Note: the PDK is modified. The flow below ran on ASAP7 with modified .lib files, in which the cells' delays, pin capacitances and power were randomly rescaled. The results are therefore not those of the original ASAP7. The other PDK files (.lef, .gds, wire RC) are unchanged.

**config.mk**
```make
export PLATFORM = asap7
export DESIGN_NAME = imm_ext_stage
export DESIGN_NICKNAME = d
export VERILOG_FILES = /design/src/rtl/imm_ext_stage.sv
export SDC_FILE = /design/constraint.sdc
export NUM_CORES = 1
export LEC_CHECK = 0
export BUFFER_PORTS_ARGS = -buffer_cell BUFx4_ASAP7_75t_R
export CORE_MARGIN = 1.2
export CORE_UTILIZATION = 45
export CORNER = TC
export DETAILED_ROUTE_END_ITERATION = 7
export GPL_TIMING_DRIVEN = 0
export PLACE_DENSITY = 0.74
export SLEW_MARGIN = 20
export SYNTH_ARGS = -nofsm -noshare
export SYNTH_HDL_FRONTEND = slang
export SYNTH_SLANG_ARGS = --single-unit
export TC_NLDM_LIB_FILES = /design/modified/asap7sc7p5t_AO_RVT_TT_nldm_211120.lib /design/modified/asap7sc7p5t_INVBUF_RVT_TT_nldm_220122.lib /design/modified/asap7sc7p5t_OA_RVT_TT_nldm_211120.lib /design/modified/asap7sc7p5t_SIMPLE_RVT_TT_nldm_211120.lib /design/modified/asap7sc7p5t_SEQ_RVT_TT_nldm_220123.lib
```
**constraint.sdc**
```tcl
# times in ps, capacitances in fF
create_clock -name clk -period 351 [get_ports clk]
set_input_delay 35.1 -clock clk [delete_from_list [all_inputs] [get_ports clk]]
set_output_delay 35.1 -clock clk [all_outputs]
set_load 3 [all_outputs]
```
**src/rtl/imm_ext_stage.sv**
```systemverilog
// Registered immediate-extension stage (zero/sign/upper/branch) with valid/ready on both sides.
// Define IMMEXT_SKID_EN to add a skid register and a registered in_ready.
//
// state | meaning
// EMPTY | no result held, out_valid=0
// ONE   | main register holds the oldest result
// TWO   | main and skid both full, input refused (IMMEXT_SKID_EN only)
module imm_ext_stage #(
    parameter int IN_W     = 16,
    parameter int OUT_W    = 32,
    parameter int BR_SHIFT = 2
) (
    input  logic             clk,
    input  logic             rst_n,
    input  logic             in_valid,
    output logic             in_ready,
    input  logic [IN_W-1:0]  in_imm,
    input  logic [1:0]       in_mode,
    output logic             out_valid,
    input  logic             out_ready,
    output logic [OUT_W-1:0] out_data,
    output logic [1:0]       out_mode
);

    localparam int PAD_W = OUT_W - IN_W;

    logic [OUT_W-1:0] sext;
    logic [OUT_W-1:0] ext_data;
    logic [OUT_W-1:0] main_data;
    logic [1:0]       main_mode;
    logic             in_xfer;
    logic             out_xfer;

    always_comb begin
        sext     = {{PAD_W{in_imm[IN_W-1]}}, in_imm};
        ext_data = '0;
        case (in_mode)
            2'd0:    ext_data = {{PAD_W{1'b0}}, in_imm};
            2'd1:    ext_data = sext;
            2'd2:    ext_data = {in_imm, {PAD_W{1'b0}}};
            default: ext_data = sext << BR_SHIFT;
        endcase
    end

    assign in_xfer   = in_valid && in_ready;
    assign out_xfer  = out_valid && out_ready;
    assign out_data  = main_data;
    assign out_mode  = main_mode;

`ifdef IMMEXT_SKID_EN

    typedef enum logic [1:0] {
        EMPTY = 2'd0,
        ONE   = 2'd1,
        TWO   = 2'd2
    } occ_t;

    occ_t             state;
    logic [OUT_W-1:0] skid_data;
    logic [1:0]       skid_mode;

    // in_ready depends only on registered state, so out_ready never reaches it.
    always_ff @(posedge clk or negedge rst_n) begin
        if (!rst_n) begin
            state     <= EMPTY;
            out_valid <= 1'b0;
            in_ready  <= 1'b1;
            main_data <= '0;
            main_mode <= 2'd0;
            skid_data <= '0;
            skid_mode <= 2'd0;
        end else begin
            case (state)
                EMPTY: begin
                    if (in_xfer) begin
                        main_data <= ext_data;
                        main_mode <= in_mode;
                        out_valid <= 1'b1;
                        state     <= ONE;
                    end
                end
                ONE: begin
                    if (in_xfer && out_xfer) begin
                        main_data <= ext_data;
                        main_mode <= in_mode;
                    end else if (in_xfer) begin
                        skid_data <= ext_data;
                        skid_mode <= in_mode;
                        in_ready  <= 1'b0;
                        state     <= TWO;
                    end else if (out_xfer) begin
                        out_valid <= 1'b0;
                        state     <= EMPTY;
                    end
                end
                TWO: begin
                    if (out_xfer) begin
                        main_data <= skid_data;
                        main_mode <= skid_mode;
                        in_ready  <= 1'b1;
                        state     <= ONE;
                    end
                end
                default: begin
                    state     <= EMPTY;
                    out_valid <= 1'b0;
                    in_ready  <= 1'b1;
                end
            endcase
        end
    end

`else

    typedef enum logic {
        EMPTY = 1'b0,
        ONE   = 1'b1
    } occ_t;

    occ_t state;

    assign in_ready = !out_valid || out_ready;

    // In ONE an input transfer implies out_ready, so main is simply replaced.
    always_ff @(posedge clk or negedge rst_n) begin
        if (!rst_n) begin
            state     <= EMPTY;
            out_valid <= 1'b0;
            main_data <= '0;
            main_mode <= 2'd0;
        end else begin
            case (state)
                EMPTY: begin
                    if (in_xfer) begin
                        main_data <= ext_data;
                        main_mode <= in_mode;
                        out_valid <= 1'b1;
                        state     <= ONE;
                    end
                end
                default: begin
                    if (in_xfer) begin
                        main_data <= ext_data;
                        main_mode <= in_mode;
                    end else if (out_xfer) begin
                        out_valid <= 1'b0;
                        state     <= EMPTY;
                    end
                end
            endcase
        end
    end

`endif

endmodule

```
**asap7_excerpts/config.mk**
```make
# From asap7/config.mk (excerpt)
# A value set with ?= is a default, which the design's own settings replace.
export DONT_USE_CELLS          = *x1p*_ASAP7* *xp*_ASAP7*
export DONT_USE_CELLS          += SDF* ICG*
export IO_PLACER_H             ?= M4
export IO_PLACER_V             ?= M5
export MIN_ROUTING_LAYER       ?= M2
export MIN_CLK_ROUTING_LAYER   ?= M4
export MAX_ROUTING_LAYER       ?= M7
```
**asap7_excerpts/tech.lef**
```lef
# From asap7/lef/asap7_tech_1x_201209.lef (excerpt)
LAYER M1
  TYPE ROUTING ;
  DIRECTION VERTICAL ;
  PITCH 0.036 ;
  WIDTH 0.018 ;
END M1
LAYER M2
  TYPE ROUTING ;
  DIRECTION HORIZONTAL ;
  WIDTH 0.018 ;
  PITCH 0.045 0.036 ;
END M2
LAYER M3
  TYPE ROUTING ;
  DIRECTION VERTICAL ;
  PITCH 0.036 ;
  WIDTH 0.018 ;
END M3
LAYER M4
  TYPE ROUTING ;
  DIRECTION HORIZONTAL ;
  PITCH 0.048 ;
  WIDTH 0.024 ;
END M4
LAYER M5
  TYPE ROUTING ;
  DIRECTION VERTICAL ;
  PITCH 0.048 ;
  WIDTH 0.024 ;
END M5
LAYER M6
  TYPE ROUTING ;
  DIRECTION HORIZONTAL ;
  PITCH 0.064 ;
  WIDTH 0.032 ;
END M6
LAYER M7
  TYPE ROUTING ;
  DIRECTION VERTICAL ;
  PITCH 0.064 ;
  WIDTH 0.032 ;
  TYPE ROUTING ;
  DIRECTION VERTICAL ;
END M7
# From asap7/lef/asap7sc7p5t_28_R_1x_220121a.lef (excerpt)
SITE asap7sc7p5t
  CLASS CORE ;
  SIZE 0.054 BY 0.270 ;
END asap7sc7p5t
```
**asap7_excerpts/setRC.tcl**
```tcl
# From asap7/setRC.tcl (excerpt)
# Resistance in kohm and capacitance in fF, per um of wire. Final timing uses extracted values instead.
set_layer_rc -layer M2 -resistance 4.62311E-02 -capacitance 1.84542E-01
set_layer_rc -layer M3 -resistance 3.63251E-02 -capacitance 1.53955E-01
set_layer_rc -layer M4 -resistance 2.03083E-02 -capacitance 1.89434E-01
set_layer_rc -layer M5 -resistance 1.93005E-02 -capacitance 1.71593E-01
set_layer_rc -layer M6 -resistance 1.18619E-02 -capacitance 1.76146E-01
set_layer_rc -layer M7 -resistance 1.25311E-02 -capacitance 1.47030E-01
set_wire_rc -signal -resistance 3.23151E-02 -capacitance 1.73323E-01
set_wire_rc -clock -resistance 5.13971E-02 -capacitance 1.44549E-01
```
**asap7_excerpts/modified/cells.lib**
```liberty
/* modified .lib (not the original values) */
/* Excerpt of the modified library that the flow read. It holds, for a selection of cell families,
   the type with the most instances after synthesis of the first run. It also covers part of the
   worst setup path after layout of the first run. Delay tables are given for some arcs of that
   path, cut to the rows and columns near its slews and loads. Of an arc's conditions, only those
   that set its delay on the path are kept. Further tables are examples, with their first few index
   points only. Units and nominal conditions, the same in each file, are given once. Other cells,
   attributes and tables are omitted. */
/* /design/modified/asap7sc7p5t_AO_RVT_TT_nldm_211120.lib (modified) */
library (asap7sc7p5t_AO_RVT_TT_nldm_211120) {
  delay_model : table_lookup;
  capacitive_load_unit (1,ff);
  leakage_power_unit : "1pW";
  time_unit : "1ps";
  voltage_unit : "1V";
  input_threshold_pct_fall : 50;
  input_threshold_pct_rise : 50;
  nom_voltage : 0.7;
  output_threshold_pct_fall : 50;
  output_threshold_pct_rise : 50;
  slew_lower_threshold_pct_fall : 10;
  slew_lower_threshold_pct_rise : 10;
  slew_upper_threshold_pct_fall : 90;
  slew_upper_threshold_pct_rise : 90;
  lu_table_template (delay_template_7x7_x1) {
    variable_1 : input_net_transition;
    variable_2 : total_output_net_capacitance;
  }
  power_lut_template (power_template_7x7_x1) {
    variable_1 : input_transition_time;
    variable_2 : total_output_net_capacitance;
  }
  cell (AO221x1_ASAP7_75t_R) {
    area : 0.1458;
    leakage_power () {
      value : 49.9101;
    }
    pin (Y) {
      direction : output;
      function : "(A1 * A2) + (B1 * B2) + (C)";
      max_capacitance : 46.08;
      internal_power () {
        related_pin : "C";
        when : "(!A1 * !A2 * !B1 * !B2)";
        rise_power (power_template_7x7_x1) {
          index_1 ("5, 10, 20");
          index_2 ("0.72, 1.44");
          values ( \
            "0.118829, 0.123607", \
            "0.115974, 0.120547", \
            "0.110421, 0.113668" \
          );
        }
      }
    }
    pin (A1) {
      direction : input;
      capacitance : 0.453034;
    }
    pin (A2) {
      direction : input;
      capacitance : 0.420102;
    }
    pin (B1) {
      direction : input;
      capacitance : 0.497123;
    }
    pin (B2) {
      direction : input;
      capacitance : 0.465556;
    }
    pin (C) {
      direction : input;
      capacitance : 0.462392;
    }
  }
  cell (AOI21x1_ASAP7_75t_R) {
    area : 0.11664;
    pin (Y) {
      direction : output;
      function : "(!A1 * !B) + (!A2 * !B)";
      max_capacitance : 23.04;
      timing () {
        related_pin : "B";
        timing_sense : negative_unate;
        timing_type : combinational;
        when : "(A1 * !A2)";
        cell_fall (delay_template_7x7_x1) {
          index_1 ("40, 80");
          index_2 ("1.44, 2.88");
          values ( \
            "33.8053, 44.2337", \
            "45.0145, 59.4262" \
          );
        }
      }
    }
    pin (A1) {
      direction : input;
      capacitance : 1.06802;
    }
    pin (A2) {
      direction : input;
      capacitance : 0.924757;
    }
    pin (B) {
      direction : input;
      capacitance : 1.089;
    }
  }
}
/* /design/modified/asap7sc7p5t_INVBUF_RVT_TT_nldm_220122.lib (modified) */
library (asap7sc7p5t_INVBUF_RVT_TT_nldm_211120) {
  lu_table_template (delay_template_7x7_x1) {
    variable_1 : input_net_transition;
    variable_2 : total_output_net_capacitance;
  }
  cell (BUFx2_ASAP7_75t_R) {
    area : 0.0729;
    leakage_power () {
      value : 87.3126;
    }
    pin (Y) {
      direction : output;
      function : "A";
      max_capacitance : 92.16;
    }
    pin (A) {
      direction : input;
      capacitance : 0.470166;
    }
  }
  cell (BUFx3_ASAP7_75t_R) {
    area : 0.08748;
    pin (Y) {
      direction : output;
      function : "A";
      max_capacitance : 92.16;
      timing () {
        related_pin : "A";
        timing_sense : positive_unate;
        timing_type : combinational;
        cell_fall (delay_template_7x7_x1) {
          index_1 ("40, 80");
          index_2 ("1.44, 2.88, 5.76");
          values ( \
            "46.2949, 50.1145, 56.4454", \
            "60.3553, 64.4645, 71.1647" \
          );
        }
      }
    }
    pin (A) {
      direction : input;
      capacitance : 0.554039;
    }
  }
  cell (INVx1_ASAP7_75t_R) {
    area : 0.04374;
    leakage_power () {
      value : 34.2764;
    }
    pin (Y) {
      direction : output;
      function : "!A";
      max_capacitance : 46.08;
      timing () {
        related_pin : "A";
        timing_sense : negative_unate;
        timing_type : combinational;
        cell_rise (delay_template_7x7_x1) {
          index_1 ("5, 10");
          index_2 ("0.72, 1.44");
          values ( \
            "9.67001, 13.7777", \
            "12.1791, 16.2623" \
          );
        }
      }
    }
    pin (A) {
      direction : input;
      capacitance : 0.576533;
    }
  }
}
/* /design/modified/asap7sc7p5t_OA_RVT_TT_nldm_211120.lib (modified) */
library (asap7sc7p5t_OA_RVT_TT_nldm_211120) {
  lu_table_template (delay_template_7x7_x1) {
    variable_1 : input_net_transition;
    variable_2 : total_output_net_capacitance;
  }
  power_lut_template (power_template_7x7_x1) {
    variable_1 : input_transition_time;
    variable_2 : total_output_net_capacitance;
  }
  cell (OA21x2_ASAP7_75t_R) {
    area : 0.10206;
    leakage_power () {
      value : 97.8021;
    }
    pin (Y) {
      direction : output;
      function : "(A1 * B) + (A2 * B)";
      max_capacitance : 92.16;
      timing () {
        related_pin : "A1";
        timing_sense : positive_unate;
        timing_type : combinational;
        cell_rise (delay_template_7x7_x1) {
          index_1 ("5, 10");
          index_2 ("1.44, 2.88, 5.76");
          values ( \
            "23.9798, 28.1725, 35.4496", \
            "25.7088, 29.8987, 37.1667" \
          );
        }
      }
      internal_power () {
        related_pin : "B";
        when : "(!A1 * A2)";
        rise_power (power_template_7x7_x1) {
          index_1 ("5, 10, 20");
          index_2 ("1.44, 2.88");
          values ( \
            "0.255732, 0.26809", \
            "0.25028, 0.262265", \
            "0.244119, 0.249667" \
          );
        }
      }
    }
    pin (A1) {
      direction : input;
      capacitance : 0.393826;
    }
    pin (A2) {
      direction : input;
      capacitance : 0.415273;
    }
    pin (B) {
      direction : input;
      capacitance : 0.406584;
    }
  }
}
/* /design/modified/asap7sc7p5t_SIMPLE_RVT_TT_nldm_211120.lib (modified) */
library (asap7sc7p5t_SIMPLE_RVT_TT_nldm_211120) {
  lu_table_template (delay_template_7x7_x1) {
    variable_1 : input_net_transition;
    variable_2 : total_output_net_capacitance;
  }
  cell (AND3x1_ASAP7_75t_R) {
    area : 0.08748;
    leakage_power () {
      value : 70.532;
    }
    pin (Y) {
      direction : output;
      function : "(A * B * C)";
      max_capacitance : 46.08;
      timing () {
        related_pin : "A";
        timing_sense : positive_unate;
        timing_type : combinational;
        cell_rise (delay_template_7x7_x1) {
          index_1 ("5, 10, 20");
          index_2 ("0.72, 1.44");
          values ( \
            "22.3413, 26.1993", \
            "23.663, 27.5693", \
            "26.5864, 30.3804" \
          );
        }
      }
    }
    pin (A) {
      direction : input;
      capacitance : 0.536677;
    }
    pin (B) {
      direction : input;
      capacitance : 0.503244;
    }
    pin (C) {
      direction : input;
      capacitance : 0.502584;
    }
  }
  cell (NAND2x1_ASAP7_75t_R) {
    area : 0.08748;
    leakage_power () {
      value : 65.6896;
    }
    pin (Y) {
      direction : output;
      function : "(!A) + (!B)";
      max_capacitance : 46.08;
    }
    pin (A) {
      direction : input;
      capacitance : 0.792146;
    }
    pin (B) {
      direction : input;
      capacitance : 0.792265;
    }
  }
  cell (NAND2x2_ASAP7_75t_R) {
    area : 0.1458;
    pin (Y) {
      direction : output;
      function : "(!A) + (!B)";
      max_capacitance : 92.16;
      timing () {
        related_pin : "B";
        timing_sense : negative_unate;
        timing_type : combinational;
        cell_rise (delay_template_7x7_x1) {
          index_1 ("20, 40, 80");
          index_2 ("1.44, 2.88, 5.76, 11.52");
          values ( \
            "20.1762, 25.3789, 34.2021, 51.5222", \
            "26.9779, 33.9696, 45.1232, 63.0177", \
            "36.6414, 46.3467, 61.3642, 84.0042" \
          );
        }
      }
    }
    pin (A) {
      direction : input;
      capacitance : 1.53764;
    }
    pin (B) {
      direction : input;
      capacitance : 1.63162;
    }
  }
  cell (NOR2x1_ASAP7_75t_R) {
    area : 0.08748;
    leakage_power () {
      value : 38.5695;
    }
    pin (Y) {
      direction : output;
      function : "(!A * !B)";
      max_capacitance : 46.08;
      timing () {
        related_pin : "A";
        timing_sense : negative_unate;
        timing_type : combinational;
        cell_rise (delay_template_7x7_x1) {
          index_1 ("5, 10");
          index_2 ("0.72, 1.44");
          values ( \
            "11.0154, 14.3454", \
            "12.8, 16.1562" \
          );
        }
      }
    }
    pin (A) {
      direction : input;
      capacitance : 1.09148;
    }
    pin (B) {
      direction : input;
      capacitance : 1.10873;
    }
  }
  cell (OR2x2_ASAP7_75t_R) {
    area : 0.08748;
    leakage_power () {
      value : 57.0707;
    }
    pin (Y) {
      direction : output;
      function : "(A) + (B)";
      max_capacitance : 92.16;
      timing () {
        related_pin : "A";
        timing_sense : positive_unate;
        timing_type : combinational;
        cell_fall (delay_template_7x7_x1) {
          index_1 ("40, 80");
          index_2 ("1.44, 2.88, 5.76");
          values ( \
            "44.0453, 48.8125, 56.746", \
            "53.4441, 58.4931, 66.6601" \
          );
        }
      }
    }
    pin (A) {
      direction : input;
      capacitance : 0.415508;
    }
    pin (B) {
      direction : input;
      capacitance : 0.427026;
    }
  }
  cell (TIEHIx1_ASAP7_75t_R) {
    area : 0.04374;
    leakage_power () {
      value : 0.403343;
    }
    pin (H) {
      direction : output;
      function : "1";
    }
  }
}
/* /design/modified/asap7sc7p5t_SEQ_RVT_TT_nldm_220123.lib (modified) */
library (asap7sc7p5t_SEQ_RVT_TT_nldm_220123) {
  lu_table_template (delay_template_7x7) {
    variable_1 : input_net_transition;
    variable_2 : total_output_net_capacitance;
  }
  power_lut_template (passive_power_template_7x1) {
    variable_1 : input_transition_time;
  }
  cell (DFFASRHQNx1_ASAP7_75t_R) {
    area : 0.37908;
    leakage_power () {
      value : 141.392;
    }
    pin (QN) {
      direction : output;
      function : "IQN";
      max_capacitance : 46.08;
      timing () {
        related_pin : "CLK";
        timing_sense : non_unate;
        timing_type : rising_edge;
        cell_fall (delay_template_7x7) {
          index_1 ("20, 40, 80, 160");
          index_2 ("0.72, 1.44, 2.88, 5.76");
          values ( \
            "79.1916, 87.2393, 99.7826, 118.318", \
            "86.9996, 95.057, 107.604, 126.145", \
            "98.3141, 106.398, 118.949, 137.495", \
            "113.862, 121.885, 134.418, 152.965" \
          );
        }
      }
    }
    pin (CLK) {
      direction : input;
      capacitance : 0.384206;
      internal_power () {
        when : "(!D * !RESETN * !SETN * !QN)";
        rise_power (passive_power_template_7x1) {
          index_1 ("5, 10");
          values ( \
            "0.331097, 0.327494" \
          );
        }
      }
    }
    pin (D) {
      direction : input;
      capacitance : 0.466194;
    }
    pin (RESETN) {
      direction : input;
      capacitance : 0.614026;
    }
    pin (SETN) {
      direction : input;
      capacitance : 0.895944;
    }
    ff (IQN,IQNN) {
      clear : "!SETN";
      clocked_on : "CLK";
      next_state : "!D";
      preset : "!RESETN";
    }
  }
}
```
# results with the modified .lib
The excerpt's cells in the synthesized netlist of the first run
{ "synth_cells_by_type": {"columns": ["lib_cell", "n", "area_um2"], "rows": [
  ["INVx1", 38, 1.662],
  ["DFFASRHQNx1", 36, 13.647],
  ["BUFx2", 21, 1.531],
  ["OA21x2", 17, 1.735],
  ["AO221x1", 15, 2.187],
  ["NAND2x1", 15, 1.312],
  ["AND3x1", 4, 0.350],
  ["BUFx3", 2, 0.175],
  ["NAND2x2", 1, 0.146],
  ["AOI21x1", 1, 0.117],
  ["NOR2x1", 1, 0.087],
  ["OR2x2", 1, 0.087],
  ["TIEHIx1", 1, 0.044],
  ["other types (6)", 29, 3.616],
  ["all cells", 182, 26.696]
]} }

Worst setup path after layout of the first run, arc by arc
Extracted parasitics: loads include the wires, and delays are computed at the effective capacitance, not at the whole load.
{ "layout_launch": {"path_type": "flip-flop to flip-flop", "launch_clock_arrival_ps": 82.9} }
{ "layout_arcs": {"columns": ["lib_cell", "pins", "edges", "input_wire_delay_ps", "input_slew_ps", "load_cap_fF", "arc_delay_ps", "t_out_ps"], "rows": [
  ["DFFASRHQNx1", "CLK to QN", "rise to fall", 0.0, 42.4, 1.72, 98.2, 181.0],
  ["OR2x2", "A to Y", "fall to fall", 0.1, 41.6, 2.99, 49.4, 230.5],
  ["NAND2x2", "B to Y", "fall to rise", 0.3, 23.7, 4.95, 33.3, 264.1],
  ["AOI21x1", "B to Y", "rise to fall", 0.6, 47.8, 2.64, 45.1, 309.9],
  ["BUFx3", "A to Y", "fall to fall", 0.4, 51.1, 5.76, 60.3, 370.5],
  ["AOI22x1", "B1 to Y", "fall to rise", 0.4, 31.1, 0.54, 34.7, 405.6]
]} }
{ "layout_path_end": {"arrival_time_ps": 405.7, "required_ps": 407.7, "path_slack_ps": 2.0} }

# results with the modified .lib
==> results of run 1 <==
sequential cells by signal (all words and copies together) (netlist names):
signal / flops
state: 1
out_valid: 1
out_data: 32
out_mode: 2
layer usage:
layer	routed length, um	part of all wire (%)	track usage [%]
M2	202	37	14.23
M3	245	45	12.26
M4	40	7.3	2.621
M5	57	10	4.688
M6	0	0	0
M7	0	0	0
power by group through the flow:
| stage | combinational [uW] | clock, uW | sequential, uW |
|---|---|---|---|
| floorplan | 145 | 0 | 201 |
| global route | 247 | 78.9 | 200 |
| detailed placement | 236 | 0 | 204 |
| finish | 236 | 73.5 | 198 |
| global placement | 236 | 0 | 203 |
| CTS | 235 | 75.2 | 199 |
layout by cell type (no fill, tap or decap):
master / netlist / routed
AOI22x1: 14 / 14
DFFASRHQNx1: 36 / 36
OA22x2: 1 / 1
BUFx3: 2 / 6
AO221x1: 15 / 15
BUFx4f: 0 / 2
AND3x1: 4 / 4
AND2x2: 3 / 3
BUFx4: 0 / 56
OR2x2: 1 / 1
NAND2x2: 1 / 1
BUFx2: 21 / 18
BUFx6f: 3 / 5
INVx1: 38 / 38
TIEHIx1: 1 / 36
BUFx8: 0 / 1
OA211x2: 1 / 1
NAND2x1: 15 / 15
OA21x2: 17 / 17
BUFx12f: 0 / 1
AO21x1: 7 / 7
AOI21x1: 1 / 1
NOR2x1: 1 / 1
timing repair:
| item | CTS | global route |
|---|---|---|
| resized for setup | 7 | 2 |
| cloned | 2 | 0 |
| endpoints found under the setup margin | 21 | 27 |
| setup buffers | 5 | 2 |
| endpoints found under the hold margin | 36 | 0 |
| pin swaps | 9 | 7 |
| hold buffers | 2 | 0 |
worst max-delay path: stages, from the launching register on:
cell and delay (ps):
DFFASRHQNx1 98, OR2x2 49, NAND2x2 33, AOI21x1 45, BUFx3 60, AOI22x1 35
through the flow:
stage / power [uW] / setup slack (ps) / area, um^2 / setup TNS [ps]
2_1_floorplan: 346.5 / -16.48 / 28.23 / -280.7
4_1_cts: 509.0 / -3.097 / 36.41 / -13.87
3_3_place_gp: 438.9 / -36.60 / 35.62 / -617.9
3_5_place_dp: 440.0 / -41.58 / 35.62 / -634.0
5_1_grt: 525.9 / -15.37 / 36.61 / -160.3
6_report: 508.1 / 2.041 / 36.61 / 0
layout make-up:
type                    instances  area [um^2]  area share (%)
multi-input cells              81        9.200           25.13
flip-flops and latches         36        13.65           37.28
well taps                      54        1.575           4.301
clock buffers                   8       0.6853           1.872
repair buffers                 68        6.940           18.96
inverters                      38        1.662           4.540
plain buffers                  13        1.327           3.624
tie cells                      36        1.575           4.301
worst paths after layout:
check                                  start           end  slack (ps)
worst max-delay path               out_valid  out_data[26]           2
worst min-delay path              in_imm[12]  out_data[28]           6
worst max register to register     out_valid  out_data[26]           2
worst min register to register  out_data[29]  out_data[29]          85
max in group asynchronous              rst_n   out_data[2]         253
min in group asynchronous              rst_n   out_mode[0]          42
cells by family (layout without fill, tap and decap cells):
group / count (synthesis) / count (layout) / synth area share (%)
AND/OR/NAND/NOR: 25 / 25 / 8.411
buffers and inverters: 64 / 127 / 14.25
other: 1 / 36 / 0.1638
AO/OA/AOI/OAI: 56 / 56 / 26.05
flip-flops: 36 / 36 / 51.12
==> impl_table.tex, run 1 <==
\begin{tabular}{lr}
\hline
Metric & Value \\
\hline
\multicolumn{2}{l}{\textbf{Run status}} \\
Outcome & finished, final reports clean \\
\multicolumn{2}{l}{\textbf{Clock network}} \\
CTS tree & done \\
Clk pin slew, worst setup/hold paths & 44 ps \\
Clock latency on the worst-skew pair & 83 ps \\
H-tree depth & 2 \\
TritonCTS buffer count & 5 \\
Number of buffers on the longest clock path & 2 \\
Root buffer selected by CTS & BUFx2 \\
Clock tree sinks & 36 \\
\multicolumn{2}{l}{\textbf{Placement}} \\
Detailed placement HPWL & 422.6 um \\
GP Congestion & around 0.54 \\
Port-buffer cells & 57 \\
Cell Count Post-Placement & 328 \\
\multicolumn{2}{l}{\textbf{Pwr}} \\
Combinational cell fraction of total power & between 40\% and 50\% \\
Internal power contribution & 372.7 uW \\
VDD IR max & 2.542 mV \\
Clock network fraction of design power & 14.5\% \\
Switching share of total power & around a quarter \\
Leakage power total & 0.01438 uW \\
Sequential share of power & 39.1\% \\
Power per standard cell area & approximately 14000 nW/um\^{}2 \\
Switching power & about 140 uW \\
\multicolumn{2}{l}{\textbf{Floorplanning}} \\
Ports placed on the boundary & 58 \\
Total core area & 55.51 um\^{}2 \\
Die Ht & 10.10 um \\
Die Outline Area & roughly 100 um\^{}2 \\
Count of standard-cell rows & 27 \\
Initial Util & 48.10\% \\
Die W & 10.10 um \\
\multicolumn{2}{l}{\textbf{Synth}} \\
Largest area contributor in the netlist & DFFASRHQNx1 \\
Post-synth top area share & 51.12\% \\
Primary flip-flop cell chosen by synthesis mapping & DFFASRHQNx1 \\
Most repeated cell in the gate-level netlist after synthesis & INVx1 \\
Ys async rst share & 100.0\% \\
Total standard cell area after synthesis & 26.70 um\^{}2 \\
Proportion of synthesized chip area in sequential cells & 51.12\% \\
Top cell types by occurrence after synthesis & 38 x INVx1, 36 x DFFASRHQNx1, 21 x BUFx2 \\
Count of cell types in the netlist & 19 \\
Number of synthesis warnings & 1 \\
Count of state elements after synthesis & 36 \\
Avg Cell Area, Syn & roughly 0.15 um\^{}2 \\
Cell types with the largest area share after synthesis & DFFASRHQNx1 51\%, AO221x1 8.2\%, AOI22x1 7.6\%, OA21x2 6.5\%, INVx1 6.2\% \\
Gate count of the mapped netlist & 182 \\
\multicolumn{2}{l}{\textbf{Routing}} \\
Number of remaining DRC errors & 0 \\
Ratio of routed vias to standard cells & about 5.8 \\
Routed WL per cell & 1.635 um \\
Total routed wirelength & around 550 um \\
Detailed router's first-iteration violation count & 31 \\
Via Count & 1940 \\
Routed Antenna Nets & 0 \\
Pre-antenna DRT Iters & 3 \\
\multicolumn{2}{l}{\textbf{Finish}} \\
Ratio of cells with drive above 1 in the final layout & 40.36\% \\
Final cell utilization of the core & approximately two thirds \\
FILL cells & 301 \\
Count of inserted antenna diode cells & 0 \\
Area growth syn-to-layout & 37.14\% \\
Final std cells w/o fill & between 300 and 400 \\
Net total in the final layout & 301 \\
\multicolumn{2}{l}{\textbf{STA}} \\
Slew HR & 31.44\% \\
Post-route clock period utilization & 99.42\% \\
Final period demand of the worst path & 349.0 ps \\
Final setup violation count & 0 \\
Transition time at the pin with the least slew margin & $\sim$220 ps \\
Hold Fails Final Rpt & 0 \\
Worst hold slack after final layout & 6.220 ps \\
Achievable frequency & approximately 2900 MHz \\
Final worst clock skew & between 5 and 6 ps \\
RSZ-0062 raised after global routing & yes \\
Final count of pins violating max slew & 0 \\
\multicolumn{2}{l}{\textbf{Worst hold path}} \\
Count of cells along the worst hold path & 3 \\
Type of the most critical hold path & in2reg \\
\multicolumn{2}{l}{\textbf{Global routing}} \\
Maximum number of pins on one net before global-route repair & 37 \\
Residual overflow from global routing & 0 \\
Number of global-route vias before repair & 1872 \\
Global-route wire length before repair & 865 um \\
Total track usage & 6.804\% \\
\multicolumn{2}{l}{\textbf{Setup path}} \\
Critical Path End Type & register \\
Worst Reg2Reg Path Length in Cells & 5 \\
Worst Path Max Fanout & 5 \\
Startpoint-to-endpoint class of the critical path & reg2reg \\
Launching element type of the critical path & register \\
Data required time of the critical path & $\sim$410 ps \\
Arr. time, crit path & between 400 and 500 ps \\
\multicolumn{2}{l}{\textbf{Job}} \\
Max-cap violations & 0 \\
\hline
\end{tabular}
No activity file was read; power rests on OpenSTA's default activity.
==> run 2: changes to the inputs <==
==> constraint.sdc (replaced) <==
# times in ps, capacitances in fF
create_clock -name clk -period 351 [get_ports clk]
set_input_delay 35.1 -clock clk [delete_from_list [all_inputs] [get_ports clk]]
set_output_delay 35.1 -clock clk [all_outputs]
set_load 5 [all_outputs]
# results with the modified .lib
==> run 2 against run 1 <==
Compared with the run above:
- the run now ends with negative setup slack unresolved
- largest cell class unchanged
- cell count shrank 0.30%
- clock skew is essentially flat
- first-iteration DRC count is 39% higher
- sequential cell count unchanged
- worst setup slack got worse by 3.1 ps
- die area unchanged
- highest routed layer unchanged
==> impl_table.tex, run 2 (synthesized netlist as in run 1, its figures left out) <==
\begin{tabular}{lr}
\hline
Metric & Value \\
\hline
\multicolumn{2}{l}{\textbf{STA}} \\
Fin worst setup slack & -1.029 ps (-3.070 ps) \\
Final count of pins violating max slew & 0 (unchanged) \\
RSZ-0062 raised after global routing & yes \\
Final worst clock skew & 5.023 ps (+0.0001000 ps) \\
Achievable frequency & 2841 MHz (-0.87\%) \\
Worst hold slack after final layout & 5.740 ps (-0.4797 ps) \\
Hold Fails Final Rpt & 0 (unchanged) \\
Post-route clock period utilization & 100.3\% (+0.87 points) \\
Final period demand of the worst path & 352.0 ps (+3.070 ps) \\
Transition time at the pin with the least slew margin & 220.9 ps (+1.489 ps) \\
Slew HR & 30.97\% (-0.47 points) \\
Final setup violation count & 2 (+2) \\
\multicolumn{2}{l}{\textbf{Global routing}} \\
Global-route wire length before repair & 863 um (-0.23\%) \\
Maximum number of pins on one net before global-route repair & 37 (unchanged) \\
Residual overflow from global routing & 0 (unchanged) \\
Total track usage & 6.789\% (-0.014 points) \\
Number of global-route vias before repair & 1864 (-0.43\%) \\
\multicolumn{2}{l}{\textbf{Clock network}} \\
TritonCTS buffer count & 5 (unchanged) \\
CTS tree & done \\
Root buffer selected by CTS & BUFx2 \\
Clock latency on the worst-skew pair & 83 ps (about the same) \\
Number of buffers on the longest clock path & 2 (unchanged) \\
Clock tree sinks & 36 (unchanged) \\
Clk pin slew, worst setup/hold paths & 45 ps (about the same) \\
H-tree depth & 2 (unchanged) \\
\multicolumn{2}{l}{\textbf{Floorplanning}} \\
Die Outline Area & 102.1 um\^{}2 (unchanged) \\
Ports placed on the boundary & 58 (unchanged) \\
Die Ht & 10.10 um (unchanged) \\
Initial Util & 48.10\% (unchanged) \\
Count of standard-cell rows & 27 (unchanged) \\
Total core area & 55.51 um\^{}2 (unchanged) \\
Die W & 10.10 um (unchanged) \\
\multicolumn{2}{l}{\textbf{Finish}} \\
Count of inserted antenna diode cells & 0 (unchanged) \\
Most common cell after layout, fill and taps aside & BUFx4 \\
Max reg flops & 32 (unchanged) \\
Area growth syn-to-layout & 36.43\% \\
Net total in the final layout & 300 (-0.33\%) \\
Ratio of cells with drive above 1 in the final layout & 40.14\% (-0.21 points) \\
Top library cells by usage in the layout, fill and taps aside & 57 x BUFx4, 38 x INVx1, 36 x DFFASRHQNx1, 36 x TIEHIx1, 17 x OA21x2 \\
\multicolumn{2}{l}{\textbf{Pwr}} \\
Clock network fraction of design power & 13.8\% (-0.7 points) \\
Internal power contribution & 371.4 uW (-0.33\%) \\
Final total power & 530.2 uW (+4.3\%) \\
Combinational cell fraction of total power & 48.7\% (+2.2 points) \\
VDD IR max & 2.595 mV (+2.1\%) \\
Sequential share of power & 37.4\% (-1.7 points) \\
Switching power & 158.7 uW (+17\%) \\
Leakage power total & 0.01417 uW (-1.5\%) \\
Power per standard cell area & 14560 nW/um\^{}2 (+4.9\%) \\
Switching share of total power & 29.94\% (+3.3 points) \\
\multicolumn{2}{l}{\textbf{Setup path}} \\
Worst Path Max Fanout & 5 (unchanged) \\
Launching element type of the critical path & register \\
Startpoint-to-endpoint class of the critical path & reg2reg \\
Critical Path End Type & register \\
Arr. time, crit path & 408 ps (+3 ps) \\
Data required time of the critical path & 407 ps (about the same) \\
\multicolumn{2}{l}{\textbf{Routing}} \\
Routed Antenna Nets & 0 (unchanged) \\
Total M4 wirelength after detailed routing & 39 um (-2.5\%) \\
Via Count & 1931 (-0.46\%) \\
Detailed router's first-iteration violation count & 43 (+39\%) \\
Number of remaining DRC errors & 0 (unchanged) \\
Ratio of routed vias to standard cells & 5.799 (-0.17\%) \\
Routed WL per cell & 1.643 um (+0.48\%) \\
Routed wire length on M3 & 246 um (+0.41\%) \\
Total routed wirelength & 547 um (+0.18\%) \\
Uppermost routed layer & M5 \\
Post-route M2 wirelength & 204 um (+0.99\%) \\
Pre-antenna DRT Iters & 3 (unchanged) \\
\multicolumn{2}{l}{\textbf{Placement}} \\
GP Congestion & 0.5418 (unchanged) \\
Port-buffer cells & 57 (unchanged) \\
Detailed placement HPWL & 422.6 um (unchanged) \\
\multicolumn{2}{l}{\textbf{Run status}} \\
Outcome & finished, violations left \\
Violated checks & negative setup slack \\
\multicolumn{2}{l}{\textbf{Job}} \\
Max-cap violations & 0 (unchanged) \\
\multicolumn{2}{l}{\textbf{Worst hold path}} \\
Type of the most critical hold path & in2reg \\
\hline
\end{tabular}
run 2: cell types whose count changed in the layout (fill, tap and decap cells not counted):
cell     before  now
BUFx2        18   16
BUFx12f       1    0
BUFx3         6    7
BUFx4        56   57
BUFx4f        2    1
BUFx6f        5    6
run 2: power by group through the flow:
| stage | registers [uW] | clock network [uW] | logic [uW] |
|---|---|---|---|
| floorplan | 201 | 0 | 169 |
| global placement | 203 | 0 | 261 |
| detailed placement | 204 | 0 | 261 |
| CTS | 199 | 75.2 | 258 |
| global route | 200 | 78.9 | 269 |
| finish | 198 | 73.4 | 258 |
run 2: area by class of cell:
type | instances | area, um^2
plain buffers | 13 | 1.239
clock buffers | 8 | 0.6853
fillers | 300 | 19.09
inverters | 38 | 1.662
multi-input cells | 81 | 9.200
flip-flops and latches | 36 | 13.65
well taps | 54 | 1.575
tie cells | 36 | 1.575
repair buffers | 67 | 6.838
run 2: path summary, 6_finish.rpt:
check	startpoint	to	slack, ps	cells past startpoint
max in group asynchronous	rst_n	out_data[2]	253	3
worst max-delay path	out_valid	out_data[26]	-1	5
min in group asynchronous	rst_n	out_mode[0]	42	3
worst max register to register	out_valid	out_data[26]	-1	5
worst min register to register	out_data[29]	out_data[29]	85	1
worst min-delay path	in_imm[2]	out_data[18]	6	3
run 2: timing repair:
action,CTS,global route
gates cloned,2,0
pin swaps,9,7
hold endpoints to repair,36,0
resized for setup,6,3
setup buffers,4,2
hold buffers,2,0
setup endpoints to repair,21,26
run 2: critical path, stage by stage (launching register included):
cell and delay [ps]:
DFFASRHQNx1 98, OR2x2 51, NAND2x2 35, AOI21x1 45
BUFx3 60, AOI22x1 35
run 2: metal layers:
| layer | up-vias | GRT usage, % |
|---|---|---|
| M3 | 106 | 12.23 |
| M5 | 0 | 4.688 |
| M2 | 1038 | 14.19 |
| M4 | 45 | 2.621 |
| M6 | 0 | 0 |
| M7 | - | 0 |
| M1 | 742 | - |
run 2: metrics by stage:
step	utilization [%]	setup TNS (ps)	setup WS [ps]	cells	instance area [um^2]
6_report	65.62	-1.935	-1.029	333	36.42
4_1_cts	65.41	-34.14	-6.570	333	36.30
2_1_floorplan	-	-366.7	-20.49	217	28.23
3_3_place_gp	64.17	-617.9	-36.60	328	35.62
5_1_grt	65.62	-285.9	-19.25	333	36.42
3_5_place_dp	64.17	-634.0	-41.58	328	35.62
==> run 3: changes to the inputs <==
- CELL_PAD_IN_SITES_DETAIL_PLACEMENT: default -> 0
- CELL_PAD_IN_SITES_GLOBAL_PLACEMENT: default -> 1
- CORE_UTILIZATION: 45 -> 38
- PLACE_DENSITY: 0.74 -> default
- PLACE_DENSITY_LB_ADDON: default -> 0.08
# results with the modified .lib
==> run 3 against run 2 <==
Compared with the run above:
- the flow now finishes without violations
- register-to-register slack gained 3 ps
- sequential cell count stayed put
- first-iteration DRC count down 30%
- global-route usage decreased by 0.22 points
- clock power increased by 3.7%
- via count increased by 0.73%
- clock skew is 1.3 ps higher
- design area up 0.52%
- utilization decreased by 11 points
- total power rose by 0.73%
- die area grew 14%
- critical path type unchanged
==> impl_table.tex, run 3 (synthesized netlist as in run 1, its figures left out) <==
\begin{tabular}{lr}
\hline
Metric & Value \\
\hline
\multicolumn{2}{l}{\textbf{Finish}} \\
Ratio of cells with drive above 1 in the final layout & 40.36\% (+0.21 points) \\
Most common cell after layout, fill and taps aside & BUFx4 \\
Footprint of the multi-input gates & 9.346 um\^{}2 (+1.6\%) \\
Max reg flops & 32 (unchanged) \\
Net total in the final layout & 301 (+0.33\%) \\
Post-layout instance area & 36.61 um\^{}2 (+0.52\%) \\
Footprint of the flip-flops and latches & 13.65 um\^{}2 (unchanged) \\
Area growth syn-to-layout & 37.14\% \\
FILL cells & 398 (+33\%) \\
Top library cells by usage in the layout, fill and taps aside & 57 x BUFx4, 38 x INVx1, 36 x DFFASRHQNx1, 36 x TIEHIx1, 19 x BUFx2 \\
Count of inserted antenna diode cells & 0 (unchanged) \\
\multicolumn{2}{l}{\textbf{Setup path}} \\
Origin of the critical flop-to-flop path & out\_valid \\
Standard cell with the maximum stage delay on the critical path & DFFASRHQNx1 \\
Crit-path max cell delay & 94 ps (-4 ps) \\
Cells along the critical path & OR2x2, NAND2x2, AOI21x1, BUFx3, AOI22x1 \\
Worst Path Max Fanout & 5 (unchanged) \\
Launching element type of the critical path & register \\
Arr. time, crit path & 408 ps (about the same) \\
Critical Path End Type & register \\
Startpoint-to-endpoint class of the critical path & reg2reg \\
Data required time of the critical path & 410 ps (+2 ps) \\
Beginning of the critical path & out\_valid \\
\multicolumn{2}{l}{\textbf{Placement}} \\
GP Congestion & 0.5020 (-7.3\%) \\
Dpl cell area & 35.79 um\^{}2 (+0.49\%) \\
Detailed placement HPWL & 446.7 um (+5.7\%) \\
Port-buffer cells & 57 (unchanged) \\
\multicolumn{2}{l}{\textbf{STA}} \\
Final period demand of the worst path & 349.5 ps (-2.508 ps) \\
Achievable frequency & 2861 MHz (+0.72\%) \\
Final worst clock skew & 6.287 ps (+1.264 ps) \\
Hold Fails Final Rpt & 0 (unchanged) \\
RSZ-0062 raised after global routing & yes \\
Transition time at the pin with the least slew margin & 222.4 ps (+1.484 ps) \\
Final setup violation count & 0 (-2) \\
Worst hold slack after final layout & 6.154 ps (+0.4136 ps) \\
Final count of pins violating max slew & 0 (unchanged) \\
Post-route clock period utilization & 99.58\% (-0.71 points) \\
Slew HR & 30.51\% (-0.46 points) \\
\multicolumn{2}{l}{\textbf{Floorplanning}} \\
Die Ht & 10.78 um (+6.7\%) \\
Count of standard-cell rows & 30 (+11\%) \\
Ports placed on the boundary & 58 (unchanged) \\
Die Outline Area & 116.2 um\^{}2 (+14\%) \\
Initial Util & 39.63\% (-8.5 points) \\
Total core area & 67.36 um\^{}2 (+21\%) \\
Die W & 10.78 um (+6.7\%) \\
\multicolumn{2}{l}{\textbf{Routing}} \\
Via Count & 1945 (+0.73\%) \\
Routed WL per cell & 1.744 um (+6.2\%) \\
Pre-antenna DRT Iters & 4 (+1) \\
Total routed wirelength & 593 um (+8.4\%) \\
Ratio of routed vias to standard cells & 5.721 (-1.3\%) \\
Routed Antenna Nets & 0 (unchanged) \\
Detailed router's first-iteration violation count & 30 (-30\%) \\
Number of remaining DRC errors & 0 (unchanged) \\
\multicolumn{2}{l}{\textbf{Pwr}} \\
Clock network fraction of design power & 14.3\% (+0.5 points) \\
Switching power & 162.1 uW (+2.1\%) \\
Leakage power total & 0.01409 uW (-0.56\%) \\
Combinational cell fraction of total power & 48.6\% (about the same) \\
Switching share of total power & 30.34\% (+0.40 points) \\
Sequential share of power & 37.1\% (-0.3 points) \\
Internal power contribution & 372.0 uW (+0.15\%) \\
VDD IR max & 2.812 mV (+8.4\%) \\
Power per standard cell area & 14590 nW/um\^{}2 (+0.21\%) \\
Final total power & 534.0 uW (+0.73\%) \\
\multicolumn{2}{l}{\textbf{Worst hold path}} \\
Type of the most critical hold path & in2reg \\
Worst Min Path Start & in\_imm[2] \\
\multicolumn{2}{l}{\textbf{Global routing}} \\
Number of global-route vias before repair & 1932 (+3.6\%) \\
Total track usage & 6.574\% (-0.22 points) \\
Residual overflow from global routing & 0 (unchanged) \\
Maximum number of pins on one net before global-route repair & 37 (unchanged) \\
Global-route wire length before repair & 943 um (+9.3\%) \\
\multicolumn{2}{l}{\textbf{Clock network}} \\
Number of buffers on the longest clock path & 2 (unchanged) \\
CTS tree & done \\
Clock tree sinks & 36 (unchanged) \\
TritonCTS buffer count & 5 (unchanged) \\
H-tree depth & 2 (unchanged) \\
Root buffer selected by CTS & BUFx2 \\
Clk pin slew, worst setup/hold paths & 48 ps (+3 ps) \\
Clock latency on the worst-skew pair & 86 ps (+3 ps) \\
\multicolumn{2}{l}{\textbf{Job}} \\
Max-cap violations & 0 (unchanged) \\
\multicolumn{2}{l}{\textbf{Run status}} \\
Outcome & finished, final reports clean \\
\hline
\end{tabular}
-- run 3: cell count changes in the layout (fill, tap and decap cells not counted) --
cell     delta
BUFx3       -2
BUFx2       +3
BUFx6f      -2
NAND2x2     +1
BUFx4f      +1
-- run 3: power groups by stage --
stage	Clock [uW]	Combinational [uW]	Sequential, uW
after floorplan	0	169	201
after global placement	0	261	204
after detailed placement	0	262	204
after CTS	76.9	261	199
after global routing	80.7	271	200
final	76.1	260	198
-- run 3: per-stage QoR --
stage | std cells | utilization (%) | TNS, ps | worst slack, ps
final | 340 | 54.35 | 0 | 1.479
after global routing | 340 | 54.35 | -197.6 | -18.11
after CTS | 341 | 54.37 | -110.1 | -14.95
after detailed placement | 334 | 53.14 | -620.8 | -37.78
after global placement | 334 | 53.14 | -685.2 | -40.74
after floorplan | 217 | - | -366.7 | -20.49
-- run 3: what timing repair did --
item | in CTS | in global routing
endpoints found under the hold margin | 36 | 0
setup buffers | 2 | 2
pin swaps | 2 | 6
cloned | 3 | 0
hold buffers | 2 | 0
endpoints found under the setup margin | 24 | 21
resized for setup | 8 | 1
-- run 3: path summary, 6_finish.rpt --
check	to	slack, ps	cells after the start
max in group asynchronous	out_data[5]	255	3
hold reg to reg	out_data[23]	85	1
hold / removal	out_data[18]	6	3
setup / recovery	out_data[24]	1	5
min in group asynchronous	out_data[29]	45	3
setup reg to reg	out_data[24]	1	5
-- run 3: layout make-up --
type	instances	area share [%]
tie cells	36	4.301
plain buffers	15	3.823
clock buffers	8	1.872
repair buffers	65	17.88
flip-flops and latches	36	37.28
inverters	38	4.540
well taps	60	4.779
multi-input cells	82	25.53
-- run 3: critical path, delay by kind of cell, from the launching register on --
family	cells	cell delay (ps)
buffers and inverters	1	61
flip-flops	1	94
AO/OA/AOI/OAI	2	81
AND/OR/NAND/NOR	2	84
-- run 3: metal layers --
layer / wire, um / global-route usage [%] / vias up
M6: 0 / 0 / 0
M4: 58 / 3.189 / 25
M5: 18 / 1.985 / 0
M1: - / - / 745
M7: 0 / 0 / -
M3: 274 / 12.12 / 103
M2: 241 / 15.02 / 1072
